--- config.mk ---
export PLATFORM = ihp-sg13g2
export DESIGN_NAME = tstdp_engine
export DESIGN_NICKNAME = d
export VERILOG_FILES = /design/src/rtl/tstdp_engine.sv
export SDC_FILE = /design/constraint.sdc
export NUM_CORES = 1
export LEC_CHECK = 0
export CORE_MARGIN = 20
export CORE_UTILIZATION = 35
export DETAILED_ROUTE_END_ITERATION = 16
export DONT_BUFFER_PORTS = 1
export GPL_ROUTABILITY_DRIVEN = 0
export PLACE_DENSITY_LB_ADDON = 0.15
export SYNTH_ARGS = -nofsm -noshare
export SYNTH_HDL_FRONTEND = slang
export SYNTH_SLANG_ARGS = --single-unit
--- constraint.sdc ---
create_clock -name clk -period 3.9 [get_ports clk]
set_input_delay 0.78 -clock clk [delete_from_list [all_inputs] [get_ports clk]]
set_output_delay 0.78 -clock clk [all_outputs]
set_load 0.02 [all_outputs]
--- src/rtl/tstdp_engine.sv ---
// tstdp_engine: parametrised triplet-STDP learning engine for a single synapse.
// Define TSTDP_TRIPLET_EN to include the triplet terms (r2/o2 traces and the shared multiplier).
module tstdp_engine #(
    parameter int TICK_DIV     = 6250,
    parameter int TRACE_W      = 16,
    parameter int FRAC         = 15,
    parameter int TAU_PLUS_SH  = 4,
    parameter int TAU_X_SH     = 10,
    parameter int TAU_MINUS_SH = 7,
    parameter int TAU_Y_SH     = 5,
    parameter int A2P_SH       = 12,
    parameter int A2M_SH       = 9,
    parameter int A3P_SH       = 7,
    parameter int A3M_SH       = 10,
    parameter int WEIGHT_W     = 18,
    parameter int W_MIN        = 0,
    parameter int W_MAX        = 32768,
    parameter int W_INIT       = 16384
) (
    input  logic                       clk,
    input  logic                       reset,
    input  logic                       enable,
    input  logic                       pre_spike,
    input  logic                       post_spike,
    input  logic                       w_load,
    input  logic signed [WEIGHT_W-1:0] w_load_val,
    output logic signed [WEIGHT_W-1:0] weight,
    output logic                       weight_valid,
    output logic                       busy,
    output logic                       pre_event,
    output logic                       post_event,
    output logic                       sat_hit
);
    localparam int CW = $clog2(TICK_DIV);
    localparam int SW = WEIGHT_W + 2;
    localparam int DW = TRACE_W + 1;
    localparam logic [TRACE_W-1:0] ONE = TRACE_W'(1) << FRAC;
    localparam logic signed [SW-1:0] LO = SW'(W_MIN);
    localparam logic signed [SW-1:0] HI = SW'(W_MAX);

    typedef enum logic [2:0] {IDLE, CAPTURE, MUL_DEP, MUL_POT, UPDATE} state_t;

    state_t state;
    logic [2:0] pre_sy, post_sy;
    logic pre_edge, post_edge, pre_pend, post_pend, tick, pe, qe, sup, clip;
    logic [CW-1:0] cnt;
    logic [TRACE_W-1:0] r1, o1, r1_d, o1_d, trip_dep, trip_pot;
    logic [DW-1:0] dep, pot;
    logic signed [SW-1:0] sum;
    logic signed [WEIGHT_W-1:0] w_next;

    function automatic logic [TRACE_W-1:0] decay(input logic [TRACE_W-1:0] x, input int sh);
        return x - (x >> sh);
    endfunction

    assign pre_edge  = pre_sy[1] & ~pre_sy[2];
    assign post_edge = post_sy[1] & ~post_sy[2];
    assign tick      = enable && cnt == CW'(TICK_DIV - 1);
    assign busy      = state != IDLE;

    always_ff @(posedge clk or posedge reset) begin
        if (reset) begin
            pre_sy  <= '0;
            post_sy <= '0;
        end else begin
            pre_sy  <= {pre_sy[1:0], pre_spike};
            post_sy <= {post_sy[1:0], post_spike};
        end
    end

    always_ff @(posedge clk or posedge reset) begin
        if (reset)
            cnt <= '0;
        else if (enable)
            cnt <= (cnt == CW'(TICK_DIV - 1)) ? '0 : cnt + CW'(1);
    end

    // An edge arriving during CAPTURE belongs to the following tick.
    always_ff @(posedge clk or posedge reset) begin
        if (reset) begin
            pre_pend  <= 1'b0;
            post_pend <= 1'b0;
        end else if (!enable) begin
            pre_pend  <= 1'b0;
            post_pend <= 1'b0;
        end else begin
            pre_pend  <= (state == CAPTURE) ? pre_edge : (pre_pend | pre_edge);
            post_pend <= (state == CAPTURE) ? post_edge : (post_pend | post_edge);
        end
    end

`ifdef TSTDP_TRIPLET_EN
    logic [TRACE_W-1:0] r2, o2, r2_d, o2_d;
    logic [2*TRACE_W-1:0] mul_a, mul_b, prod;
    assign mul_a    = {{TRACE_W{1'b0}}, state == MUL_DEP ? r2 : o2};
    assign mul_b    = {{TRACE_W{1'b0}}, state == MUL_DEP ? o1_d : r1_d};
    assign prod     = mul_a * mul_b;
    assign trip_dep = TRACE_W'(prod >> (FRAC + A3M_SH));
    assign trip_pot = TRACE_W'(prod >> (FRAC + A3P_SH));
`else
    assign trip_dep = '0;
    assign trip_pot = '0;
`endif

    // Sum is formed two bits wider than the weight so the clamp sees true overflow.
    always_comb begin
        sum    = SW'(weight) - $signed(SW'(dep)) + $signed(SW'(pot));
        clip   = sum < LO || sum > HI;
        w_next = sum < LO ? WEIGHT_W'(LO) : sum > HI ? WEIGHT_W'(HI) : WEIGHT_W'(sum);
    end

    always_ff @(posedge clk or posedge reset) begin
        if (reset) begin
            state        <= IDLE;
            pe           <= 1'b0;
            qe           <= 1'b0;
            sup          <= 1'b0;
            r1           <= '0;
            o1           <= '0;
            r1_d         <= '0;
            o1_d         <= '0;
`ifdef TSTDP_TRIPLET_EN
            r2           <= '0;
            o2           <= '0;
            r2_d         <= '0;
            o2_d         <= '0;
`endif
            dep          <= '0;
            pot          <= '0;
            weight       <= WEIGHT_W'(W_INIT);
            weight_valid <= 1'b0;
            pre_event    <= 1'b0;
            post_event   <= 1'b0;
            sat_hit      <= 1'b0;
        end else begin
            weight_valid <= 1'b0;
            pre_event    <= 1'b0;
            post_event   <= 1'b0;
            if (w_load) begin
                weight  <= w_load_val;
                sat_hit <= 1'b0;
            end
            case (state)
                IDLE: begin
                    sup <= 1'b0;
                    if (tick)
                        state <= CAPTURE;
                end
                CAPTURE: begin
                    pe         <= pre_pend;
                    qe         <= post_pend;
                    pre_event  <= pre_pend;
                    post_event <= post_pend;
                    r1_d       <= decay(r1, TAU_PLUS_SH);
                    o1_d       <= decay(o1, TAU_MINUS_SH);
`ifdef TSTDP_TRIPLET_EN
                    r2_d       <= decay(r2, TAU_X_SH);
                    o2_d       <= decay(o2, TAU_Y_SH);
`endif
                    state      <= MUL_DEP;
                end
                MUL_DEP: begin
                    dep   <= pe ? DW'(o1_d >> A2M_SH) + DW'(trip_dep) : '0;
                    state <= MUL_POT;
                end
                MUL_POT: begin
                    pot   <= qe ? DW'(r1_d >> A2P_SH) + DW'(trip_pot) : '0;
                    state <= UPDATE;
                end
                UPDATE: begin
                    r1 <= pe ? ONE : r1_d;
                    o1 <= qe ? ONE : o1_d;
`ifdef TSTDP_TRIPLET_EN
                    r2 <= pe ? ONE : r2_d;
                    o2 <= qe ? ONE : o2_d;
`endif
                    if (!sup && !w_load) begin
                        weight       <= w_next;
                        weight_valid <= 1'b1;
                        sat_hit      <= sat_hit | clip;
                    end
                    state <= IDLE;
                end
                default: state <= IDLE;
            endcase
            // A load during an update owns the weight for that tick.
            if (w_load && state != IDLE)
                sup <= 1'b1;
        end
    end
endmodule

== Yosys cells after proc, flatten, opt, wreduce, memory -nomap -nowiden ==
Cells that the tools add are included.

* Register bits after elaboration: 147
* Input port bits: 24
* Output and inout bits: 23
* Word-level logic and storage cells: 74

* Add/subtract/negate cells: 5
* Magnitude comparators: 2
* Equal/unequal tests: 6
* Mux-type cells: 25
* Bitwise gates (word level): 7
* Reductions and logical operators: 9

{| class="wikitable"
|+ Operator list
! cell !! count
|-
| $mux 18 || 5
|-
| $mux 16 || 2
|-
| $add 19x18->20 || 1
|-
| $gt 20x17->1 const B || 1
|-
| $lt 20x1->1 const B || 1
|-
| $sub 18x18->19 || 1
|-
| $sub 16x12->16 || 1
|-
| $sub 16x9->16 || 1
|-
| $add 13x1->13 const B || 1
|-
| $eq 13x13->1 const B || 1
|-
| $mux 1 || 13
|-
| $mux 13 || 1
|-
| $pmux 3 s4 || 1
|-
| $mux 7 || 1
|-
| $eq 3x2->1 const B || 2
|-
| $mux 4 || 1
|-
| $eq 3x1->1 const B || 1
|-
| $eq 3x3->1 const B || 1
|-
| $logic_and 1x1->1 || 3
|-
| $logic_not 3->1 || 1
|-
| $mux 3 || 1
|-
| $or 1x1->1 || 3
|-
| $reduce_bool 3->1 || 1
|-
| $and 1x1->1 || 2
|-
| 5 further kinds || 7
|}

== Logic depth before layout (Yosys ltp) ==
Gate-level depths: netlist of run 1.

* Depth after elaboration: 7
* Gate-level depth with buffers: 16

== Worst setup path before layout of run 1 ==
No wires, ideal clock.

* Path type: register to register
* Start point: register dep[1]
* End point: register weight[8]
* Library setup time: 0.138 ns
* Arrival time: 2.155 ns
* Data required time: 3.762 ns
* Path slack: 1.606 ns
* Cell stages (with the launch flop): 15
* Period minus slack after synthesis: 2.294 ns
* Path through: dfrbpq_1 xor2_1 xor2_1 o21ai_1 a221oi_1 buf_4 nor4_2 mux2_1 xnor2_1 nand4_1 or4_1 or4_1 buf_4 buf_16 a221oi_1

* Cells in the longest elaborated chain, start to end: 7
* Elaborated cells between the ends (all ways): 8
* Classes of those cells: add/sub: 2; order compare: 2; mux: 4

{| class="wikitable"
|+ Ends and longest elaborated chain
! what !! RTL line !! source
|-
| start, declared || 48 || <nowiki>logic [DW-1:0] dep, pot;</nowiki>
|-
| start signal, assigned || 163 || <nowiki>dep <= pe ? DW'(o1_d >> A2M_SH) + DW'(trip_dep) : '0;</nowiki>
|-
| $sub 18x18->19 (*) || 107 || <nowiki>sum = SW'(weight) - $signed(SW'(dep)) + $signed(SW'(pot));</nowiki>
|-
| $add 19x18->20 (*) || 107 ||
|-
| $gt 20x17->1 || 109 || <nowiki>w_next = sum < LO ? WEIGHT_W'(LO) : sum > HI ? WEIGHT_W'(HI) : WEIGHT_W'(sum);</nowiki>
|-
| $mux 18 || 109 ||
|-
| $mux 18 (*) || 109 ||
|-
| $mux 18 (*) || 177 || <nowiki>if (!sup && !w_load) begin</nowiki>
|-
| $mux 18 (*) || 143 || <nowiki>case (state)</nowiki>
|-
| end signal, assigned || 130 || <nowiki>weight <= WEIGHT_W'(W_INIT);</nowiki>
|-
| end signal, assigned || 140 || <nowiki>weight <= w_load_val;</nowiki>
|-
| end signal, assigned || 178 || <nowiki>weight <= w_next;</nowiki>
|-
| end, declared || 27 || <nowiki>output logic signed [WEIGHT_W-1:0] weight,</nowiki>
|}

Every way passes the cells marked *; elsewhere a longest branch is shown, timed or not.
A chain may end at the register's enable or synchronous reset.

== Worst setup path after layout of run 1 ==
Same ends and word-level chain as after synthesis.

==> results of run 1 <==
flip-flops by register name, summed over array words and instances, names as in the netlist, 4 cells and up:
| signal | count |
|---|---|
| cnt | 13 |
| dep | 7 |
| o1 | 16 |
| o1_d | 16 |
| pot | 4 |
| r1 | 16 |
| r1_d | 16 |
| weight | 18 |
synth_stat cells:
| master | instances | area, sq um |
|---|---|---|
| a21oi_2 | 2 | 29.0 |
| buf_2 | 1 | 9.07 |
| buf_4 | 4 | 58.1 |
| buf_1 | 60 | 435 |
| nand2_1 | 137 | 994 |
| dfrbpq_1 | 124 | 6070 |
| nand4_1 | 10 | 109 |
| o21ai_1 | 116 | 1050 |
| nand3b_1 | 7 | 88.9 |
| nor3_2 | 1 | 16.3 |
| nor4_2 | 2 | 43.5 |
| mux2_1 | 6 | 109 |
| and2_1 | 12 | 109 |
| nor2_1 | 64 | 464 |
| nor4_1 | 9 | 98.0 |
| a221oi_1 | 18 | 261 |
| a21oi_1 | 56 | 508 |
| a21o_1 | 13 | 165 |
| a22oi_1 | 16 | 174 |
| inv_1 | 46 | 250 |
| or3_1 | 3 | 38.1 |
| xnor2_1 | 54 | 784 |
| and3_1 | 3 | 38.1 |
| or2_1 | 13 | 118 |
| buf_16 | 1 | 45.4 |
| and4_1 | 4 | 58.1 |
| nor2b_1 | 29 | 263 |
| nor2_2 | 3 | 32.7 |
| xor2_1 | 25 | 363 |
| nand3_1 | 20 | 181 |
| nor3_1 | 22 | 200 |
| nand2b_1 | 53 | 481 |
| or4_1 | 6 | 87.1 |
critical path, stage by stage (launching register included):
cell      delay (ps)
dfrbpq_1         210
xor2_1           170
xor2_1           220
o21ai_1          180
a22oi_1          210
nor4_2           350
mux2_1           250
xnor2_1           80
nand4_1          110
or4_1            190
or4_1            310
buf_1            200
a221oi_1         150
how the worst max path moves through the flow:
stage | slack [ps] | to | from
after floorplan | 790 | cnt[0]$_DFFE_PP0P_ | reset
after global placement | 1210 | weight[8]$_DFF_PP0_ | dep[1]$_DFFE_PP0P_
after detailed placement | 1150 | weight[8]$_DFF_PP0_ | dep[1]$_DFFE_PP0P_
after CTS | 1160 | weight[8]$_DFF_PP0_ | dep[1]$_DFFE_PP0P_
after global routing | 920 | weight[8]$_DFF_PP0_ | weight[5]$_DFF_PP0_
final | 1120 | weight[8]$_DFF_PP0_ | dep[1]$_DFFE_PP0P_
metrics by stage:
stage / setup WS, ps / hold WS (ps) / cell area (sq um)
2_1_floorplan: 790 / 184 / 13700
3_3_place_gp: 1210 / 186 / 13600
3_5_place_dp: 1150 / 184 / 13600
4_1_cts: 1160 / 190 / 15200
5_1_grt: 920 / 189 / 15200
6_report: 1120 / 189 / 15200
layout make-up:
class | instances | area [sq um] | share of cell area, %
Timing Repair Buffer | 62 | 459 | 3.02
Inverter | 46 | 250 | 1.65
Clock buffer | 49 | 1500 | 9.91
Multi-Input combinational cell | 704 | 6870 | 45.2
Sequential cell | 124 | 6070 | 40.0
Clock inverter | 4 | 21.8 | 0.143
report_power, final:
part	internal, mW	switching (mW)	total, mW
Combinational	0.0867	0.132	0.219
Clock	1.22	0.495	1.71
Sequential	1.79	0.0454	1.83
Total	3.09	0.673	3.76
metal layers:
layer	share of wire [%]	vias up	track usage, %
Metal3	45	69	10.1
Metal5	0	-	0
Metal4	1.5	0	0
Metal1	-	3360	-
Metal2	53	2933	14.9
cell families (layout without fill, tap and decap cells):
kind of cell    Yosys count  in the layout  share of synthesized area (%)
xor+xnor                 79             79                           8.35
mux                       6              6                          0.792
compound gates          221            221                           15.9
simple gates            398            398                           24.9
buf+inv                 112            161                           5.81
flops                   124            124                           44.2
==> results.json, run 1 <==
{
  "status": "complete, but fails checks",
  "violations": "fanout limit",
  "hold_buffers": 0,
  "boundaryPins": 47,
  "fin_crit_ps": 2780,
  "hold_path_class": "reg -> reg",
  "wl_per_cell_um": 26.1,
  "die_h_um": 238,
  "remaining_drc_errors": 0,
  "synth_nets": 964,
  "startpoint_type": "flop",
  "p_leak_nw": 1510,
  "vias_per_cell": 6.43,
  "die_w_um": 238,
  "grt_max_degree": 36,
  "power.total_mw": 3.76,
  "synth-seq-area-share_pct": 44.2,
  "hpwl_mm": 19.4,
  "avgSynthCellArea_sq_um": 14.6,
  "first_iter_violations": 254,
  "diodes": 0,
  "cp_max_fo": 8,
  "num-fill-cells": 2372,
  "cts_buffers": 49,
  "areaGrowthSynthToFinish_pct": 10.5,
  "end_kind": "flop",
  "clockBufferDepth": 3,
  "clkLatencyLatePin_ps": 370,
  "io_buffers": 0,
  "final_common_cell": "nand2_1",
  "drv_fanout": 1,
  "setup_viol": 0,
  "netlist_area_sq_um": 13700,
  "worst-endpoint-arrival_ps": 3000,
  "totalWireLength_mm": 25.8,
  "final.period_utilization_pct": 71.3,
  "metal4WireLength_um": 386,
  "cap_violations": 0,
  "r2r_end": "weight[8]$_DFF_PP0_",
  "synthCells": 940,
  "timing.final.max_slew_violations": 0,
  "antenna_found_initial": 0,
  "yosys_warnings": 1,
  "rows": 51,
  "finalHoldViolCount": 0,
  "critPathRequiredTime_ps": 4120,
  "die-area_sq_um": 56700,
  "core_area_sq_um": 38100,
  "clock-sinks": 124,
  "hold_depth": 0,
  "worst_slew_pin_slew_ps": 789,
  "dr_total_vias": 6362,
  "grt_pass1_vias": 6585,
  "reg2reg_depth": 12,
  "fmax_mhz": 359,
  "fin_worst_skew_ps": 16.7,
  "start_util_pct": 36.0,
  "critical_path_class": "reg -> reg",
  "tns_ps": 0,
  "post-cts-setup-buffer-count": 0,
  "dp.cells": 936,
  "grt_setup_unrepaired": "no",
  "wl_metal2_mm": 13.8,
  "cts_htree_levels": 5,
  "fin_nets": 1011,
  "tapCellCount": 0,
  "slew_headroom_pct": 68.5,
  "ys_ff_latch": 124,
  "min_from": "pre_sy[0]$_DFF_PP0_",
  "cts-root-buf": "buf_8",
  "clk_pin_slew_worst_paths_ps": 20,
  "final_cell_mix": "137 x nand2_1, 124 x dfrbpq_1, 116 x o21ai_1",
  "final_layout_size_suffix_gt1_share_pct": 5.97,
  "r2r_slack_ps": 1120,
  "gr-total-overflow": 0,
  "hold_end": "pre_sy[1]$_DFF_PP0_",
  "grt_usage_pct": 6.12,
  "grt_pass1_wl_mm": 41.4,
  "power_density_nw_per_um2": 248,
  "ir_drop_v": 0.00589,
  "ant_nets": 0,
  "dr.pass1.iters": 4,
  "fin_util_pct": 39.8,
  "reg2reg_from": "dep[1]$_DFFE_PP0P_",
  "stdcell_count": 989,
  "cts_tree": "built",
  "synth_cell_types": 33,
  "metal3WireLength_mm": 11.7,
  "cts_resized": 0
}
Power figures use the tool's default switching activity.
==> run 2: changes to the inputs <==
==> constraint.sdc (replaced) <==
create_clock -name clk -period 2.85 [get_ports clk]
set_input_delay 0.57 -clock clk [delete_from_list [all_inputs] [get_ports clk]]
set_output_delay 0.57 -clock clk [all_outputs]
set_load 0.02 [all_outputs]
==> run 2 against run 1 <==
Against the previous run:
- the run still ends with fanout limit unresolved
- clock skew decreased by 2.9 ps
- clock-buffer cell count stayed put
- die area did not move
- register-to-register slack got worse by 890 ps
- highest routed layer is now Metal5
- design area grew 0.53%
- utilization grew 0.21 points
==> results.json, run 2 (synthesized netlist as in run 1, its figures left out) <==
{
  "min_from": "post_sy[0]$_DFF_PP0_",
  "start_util_pct": 36.0,
  "fin_crit_ps": 2630,
  "cts_buffers": 49,
  "fin_worst_skew_ps": 13.8,
  "areaGrowthSynthToFinish_pct": 11.0,
  "end_kind": "flop",
  "remaining_drc_errors": 0,
  "clkLatencyLatePin_ps": 370,
  "rows": 51,
  "startpoint": "dep[1]$_DFFE_PP0P_",
  "status": "complete, but fails checks",
  "critPathMaxStageDelay_ps": 330,
  "final_cell_mix": "137 x nand2_1, 124 x dfrbpq_1, 116 x o21ai_1",
  "io_buffers": 0,
  "diodes": 0,
  "dr_total_vias": 6415,
  "critical_path_class": "reg -> reg",
  "boundaryPins": 47,
  "final.period_utilization_pct": 92.1,
  "grt_usage_pct": 6.32,
  "final_common_cell": "nand2_1",
  "cp_cell_sequence": "xor2_1, xor2_1, buf_1, a22oi_1, a22oi_1, nor4_2, buf_1, or4_1, nand3_1, o21ai_1, inv_1, a21oi_2, buf_2, a221oi_1",
  "drv_fanout": 1,
  "metal4WireLength_um": 252,
  "cp_max_fo": 8,
  "setup_viol": 0,
  "violations": "fanout limit",
  "die_h_um": 238,
  "wl_per_cell_um": 26.6,
  "grt_pass1_vias": 6702,
  "gr-total-overflow": 0,
  "largest_reg_flops": 18,
  "vias_per_cell": 6.42,
  "finalHoldViolCount": 0,
  "antenna_found_initial": 0,
  "power_density_nw_per_um2": 338,
  "cts-root-buf": "buf_8",
  "timing.final.max_slew_violations": 0,
  "cp_top_family": "compound AO/OA/AOI/OAI gates",
  "final_layout_size_suffix_gt1_share_pct": 6.11,
  "startpoint_type": "flop",
  "cts_tree": "built",
  "holdWs_ps": 193,
  "grt_pass1_wl_mm": 42.8,
  "regMostFlops": "weight",
  "clock-sinks": 124,
  "metal3WireLength_mm": 12.1,
  "cp.buffers_inverters": 4,
  "ant_nets": 0,
  "cap_violations": 0,
  "tapCellCount": 0,
  "dr.pass1.iters": 4,
  "critPathSlowestCell": "nor4_2",
  "wl_metal2_mm": 14.2,
  "cts_htree_levels": 5,
  "fmax_mhz": 381,
  "p_leak_nw": 1500,
  "ir_drop_v": 0.00514,
  "totalWireLength_mm": 26.6,
  "core_area_sq_um": 38100,
  "reg2reg_from": "dep[1]$_DFFE_PP0P_",
  "worst-endpoint-arrival_ps": 2850,
  "power.total_mw": 5.15,
  "hpwl_mm": 19.9,
  "worst_slew_pin_slew_ps": 585,
  "die-area_sq_um": 56700,
  "first_iter_violations": 254,
  "clk_pin_slew_worst_paths_ps": 30,
  "tns_ps": 0,
  "fin_util_pct": 40.0,
  "hold_buffers": 0,
  "fin_nets": 1021,
  "grt_setup_unrepaired": "no",
  "critPathRequiredTime_ps": 3080,
  "grt_max_degree": 36,
  "slew_headroom_pct": 76.7,
  "die_w_um": 238,
  "hold_path_class": "reg -> reg",
  "clockBufferDepth": 3
}
[run 2: cell count changes in the layout (fill, tap and decap cells not counted), sizes merged]
cell,delta
buf,+10
[run 2: final timing paths]
path / to / slack, ps / depth (start not counted)
setup / recovery: weight[8]$_DFF_PP0_ / 220 / 14
hold / removal: post_sy[1]$_DFF_PP0_ / 190 / 0
setup reg to reg: weight[8]$_DFF_PP0_ / 220 / 14
hold reg to reg: post_sy[1]$_DFF_PP0_ / 190 / 0
max in group asynchronous: post_sy[1]$_DFF_PP0_ / 1710 / 4
min in group asynchronous: o1[10]$_DFFE_PP0P_ / 410 / 1
[run 2: stage by stage]
step | std cells | worst slack (ps) | area, sq um
floorplan | 940 | 556 | 13700
global placement | 942 | 262 | 13700
detailed placement | 942 | 187 | 13700
CTS | 995 | 183 | 15200
global route | 999 | 23.8 | 15300
finish | 999 | 225 | 15300
[run 2: area by class of cell]
type	count	area (sq um)
clock buffers	49	1500
multi-input cells	704	6880
inverters	46	252
repair buffers	72	526
flip-flops and latches	124	6070
clock inverters	4	21.8
fillers	2420	22900
[run 2: repair_timing]
action	in CTS	in global routing
endpoints found under the setup margin	0	14
setup buffers	0	4
gates resized for setup	0	1
[run 2: power breakdown]
part           switching (mW)  internal [mW]
logic                   0.186          0.121
registers              0.0620           2.44
clock network           0.669           1.66
[run 2: per-layer routing]
layer,global-route usage (%),vias to the layer above,share of wire (%)
Metal5,0,-,0.098
Metal4,0,3,0.95
Metal3,10.5,57,45
Metal2,15.3,2972,54
Metal1,-,3383,-
[run 2: worst reg2reg max path: cells and delay by family, from the launching register on]
family          cells  stage delay [ps]
simple gates        3              550
xor+xnor            2              360
buf+inv             4              580
flops               1              210
compound gates      5              790
==> run 3: changes to the inputs <==
--- a/config.mk
+++ b/config.mk
@@ -10,7 +10,7 @@
 export DETAILED_ROUTE_END_ITERATION = 16
 export DONT_BUFFER_PORTS = 1
 export GPL_ROUTABILITY_DRIVEN = 0
-export PLACE_DENSITY_LB_ADDON = 0.15
+export PLACE_DENSITY_LB_ADDON = 0.08
 export SYNTH_ARGS = -nofsm -noshare
 export SYNTH_HDL_FRONTEND = slang
 export SYNTH_SLANG_ARGS = --single-unit
==> constraint.sdc (replaced) <==
create_clock -name clk -period 2.85 [get_ports clk]
set_input_delay 0.57 -clock clk [delete_from_list [all_inputs] [get_ports clk]]
set_output_delay 0.57 -clock clk [all_outputs]
set_load 0.1 [all_outputs]
==> run 3 against run 2 <==
Against the previous run:
- the flow still finishes with violations (fanout limit)
- die area stayed put
- flip-flop and latch count stayed put
- clock power hardly changed
- hold slack hardly changed
- fmax is 0.58% higher
- combinational power is 29% higher
- critical endpoint is now weight[9]$_DFF_PP0_
- highest routed layer unchanged
- via count is 3.5% higher
- design area is 0.74% higher
==> results.json, run 3 (synthesized netlist as in run 1, its figures left out) <==
{
  "totalWireLength_mm": 27.7,
  "ir_drop_v": 0.0350,
  "clk_pin_slew_worst_paths_ps": 30,
  "power_density_nw_per_um2": 340,
  "cts-root-buf": "buf_8",
  "cts_tree": "built",
  "cp.buffers_inverters": 4,
  "multi_input_area_sq_um": 6870,
  "setup_viol": 0,
  "cp_top_family": "simple AND/OR/NAND/NOR gates",
  "cts_htree_levels": 5,
  "wl_per_cell_um": 27.3,
  "setup_slack_ps": 240,
  "critPathMaxStageDelay_ps": 310,
  "worst-endpoint-arrival_ps": 2850,
  "critical_path_class": "reg -> reg",
  "sw_frac_of_total_pct": 18.9,
  "stdcell_count": 1015,
  "intPower_mw": 4.24,
  "status": "complete, but fails checks",
  "io_buffers": 0,
  "seq_power_share_pct": 47.7,
  "clock-sinks": 124,
  "largest_reg_flops": 18,
  "fmax_mhz": 383,
  "cp_cell_sequence": "xor2_1, xor2_1, buf_2, o21ai_1, a221oi_1, buf_2, buf_1, nor3_2, xnor2_1, a221oi_1, a21o_1, or4_1, or4_1, buf_1, a21oi_1",
  "num-fill-cells": 2401,
  "dr.pass1.iters": 4,
  "areaGrowthSynthToFinish_pct": 11.9,
  "timing.final.max_slew_violations": 0,
  "grt_setup_unrepaired": "no",
  "dp.cells": 954,
  "antenna_found_initial": 0,
  "critPathSlowestCell": "or4_1",
  "p_leak_nw": 1490,
  "clkLatencyLatePin_ps": 380,
  "tns_ps": 0,
  "ant_nets": 0,
  "gr-total-overflow": 0,
  "grt_usage_pct": 6.55,
  "finalHoldViolCount": 0,
  "end_kind": "flop",
  "hpwl_mm": 21.1,
  "finalInstanceArea_sq_um": 15400,
  "pwr-share-clk_pct": 44.7,
  "die_w_um": 238,
  "worst_slew_pin_slew_ps": 627,
  "placed_cell_area_sq_um": 13800,
  "cts_buffers": 49,
  "slew_headroom_pct": 75.0,
  "cp_max_fo": 8,
  "p_switching_uw": 989,
  "fin_crit_ps": 2610,
  "pwr-share-comb_pct": 7.6,
  "cap_violations": 0,
  "dp_slack_ps": 142,
  "start_util_pct": 36.0,
  "rows": 51,
  "final.period_utilization_pct": 91.6,
  "violations": "fanout limit",
  "final_cell_mix": "137 x nand2_1, 124 x dfrbpq_1, 116 x o21ai_1",
  "first_iter_violations": 339,
  "cts_resized": 0,
  "final_layout_size_suffix_gt1_share_pct": 6.31,
  "fin_worst_skew_ps": 15.2,
  "grt_pass1_wl_mm": 44.4,
  "diodes": 0,
  "grt_max_degree": 36,
  "critPathRequiredTime_ps": 3090,
  "clockBufferDepth": 3,
  "hold_path_class": "reg -> reg",
  "grt_pass1_vias": 6719,
  "dr_total_vias": 6641,
  "regMostFlops": "weight",
  "vias_per_cell": 6.54,
  "core_area_sq_um": 38100,
  "holdWs_ps": 194,
  "die_h_um": 238,
  "final_common_cell": "nand2_1",
  "remaining_drc_errors": 0,
  "ff_latch_area_sq_um": 6070,
  "fin_nets": 1037,
  "tapCellCount": 0,
  "fin_util_pct": 40.3,
  "power.total_mw": 5.23,
  "die-area_sq_um": 56700,
  "boundaryPins": 47,
  "drv_fanout": 1,
  "startpoint_type": "flop"
}
-- run 3: power groups by stage --
| stage | sequential, mW | combinational (mW) | clock [mW] |
|---|---|---|---|
| floorplan | 2.57 | 0.252 | 0 |
| global placement | 2.51 | 0.386 | 0 |
| detailed placement | 2.51 | 0.387 | 0 |
| CTS | 2.50 | 0.389 | 2.38 |
| global route | 2.51 | 0.436 | 2.47 |
| finish | 2.50 | 0.396 | 2.34 |
-- run 3: routing by layer --
metal / vias to the layer above / routed length, um / GRT usage (%)
Metal2: 3075 / 14700 / 16.7
Metal1: 3413 / - / -
Metal5: - / 20 / 0
Metal3: 149 / 12100 / 10.2
Metal4: 4 / 817 / 0.00762
-- run 3: cell type report --
type / instances / area share [%]
Clock buffer: 49 / 9.79
Clock inverter: 4 / 0.142
Inverter: 46 / 1.64
Multi-Input combinational cell: 704 / 44.7
Sequential cell: 124 / 39.5
Timing Repair Buffer: 88 / 4.23
-- run 3: timing repair --
action | CTS | global route
hold buffers | 0 | 0
setup endpoints to repair | 0 | 15
setup buffers | 0 | 8
-- run 3: worst paths after layout --
path,to,depth (start not counted),slack [ps],startpoint
max in group asynchronous,r1[1]$_DFFE_PP0P_,4,1740,reset
min reg2reg,pre_sy[1]$_DFF_PP0_,0,190,pre_sy[0]$_DFF_PP0_
max,weight[9]$_DFF_PP0_,15,240,dep[1]$_DFFE_PP0P_
min in group asynchronous,dep[0]$_DFFE_PP0P_,1,410,reset
min,pre_sy[1]$_DFF_PP0_,0,190,pre_sy[0]$_DFF_PP0_
max reg2reg,weight[9]$_DFF_PP0_,15,240,dep[1]$_DFFE_PP0P_
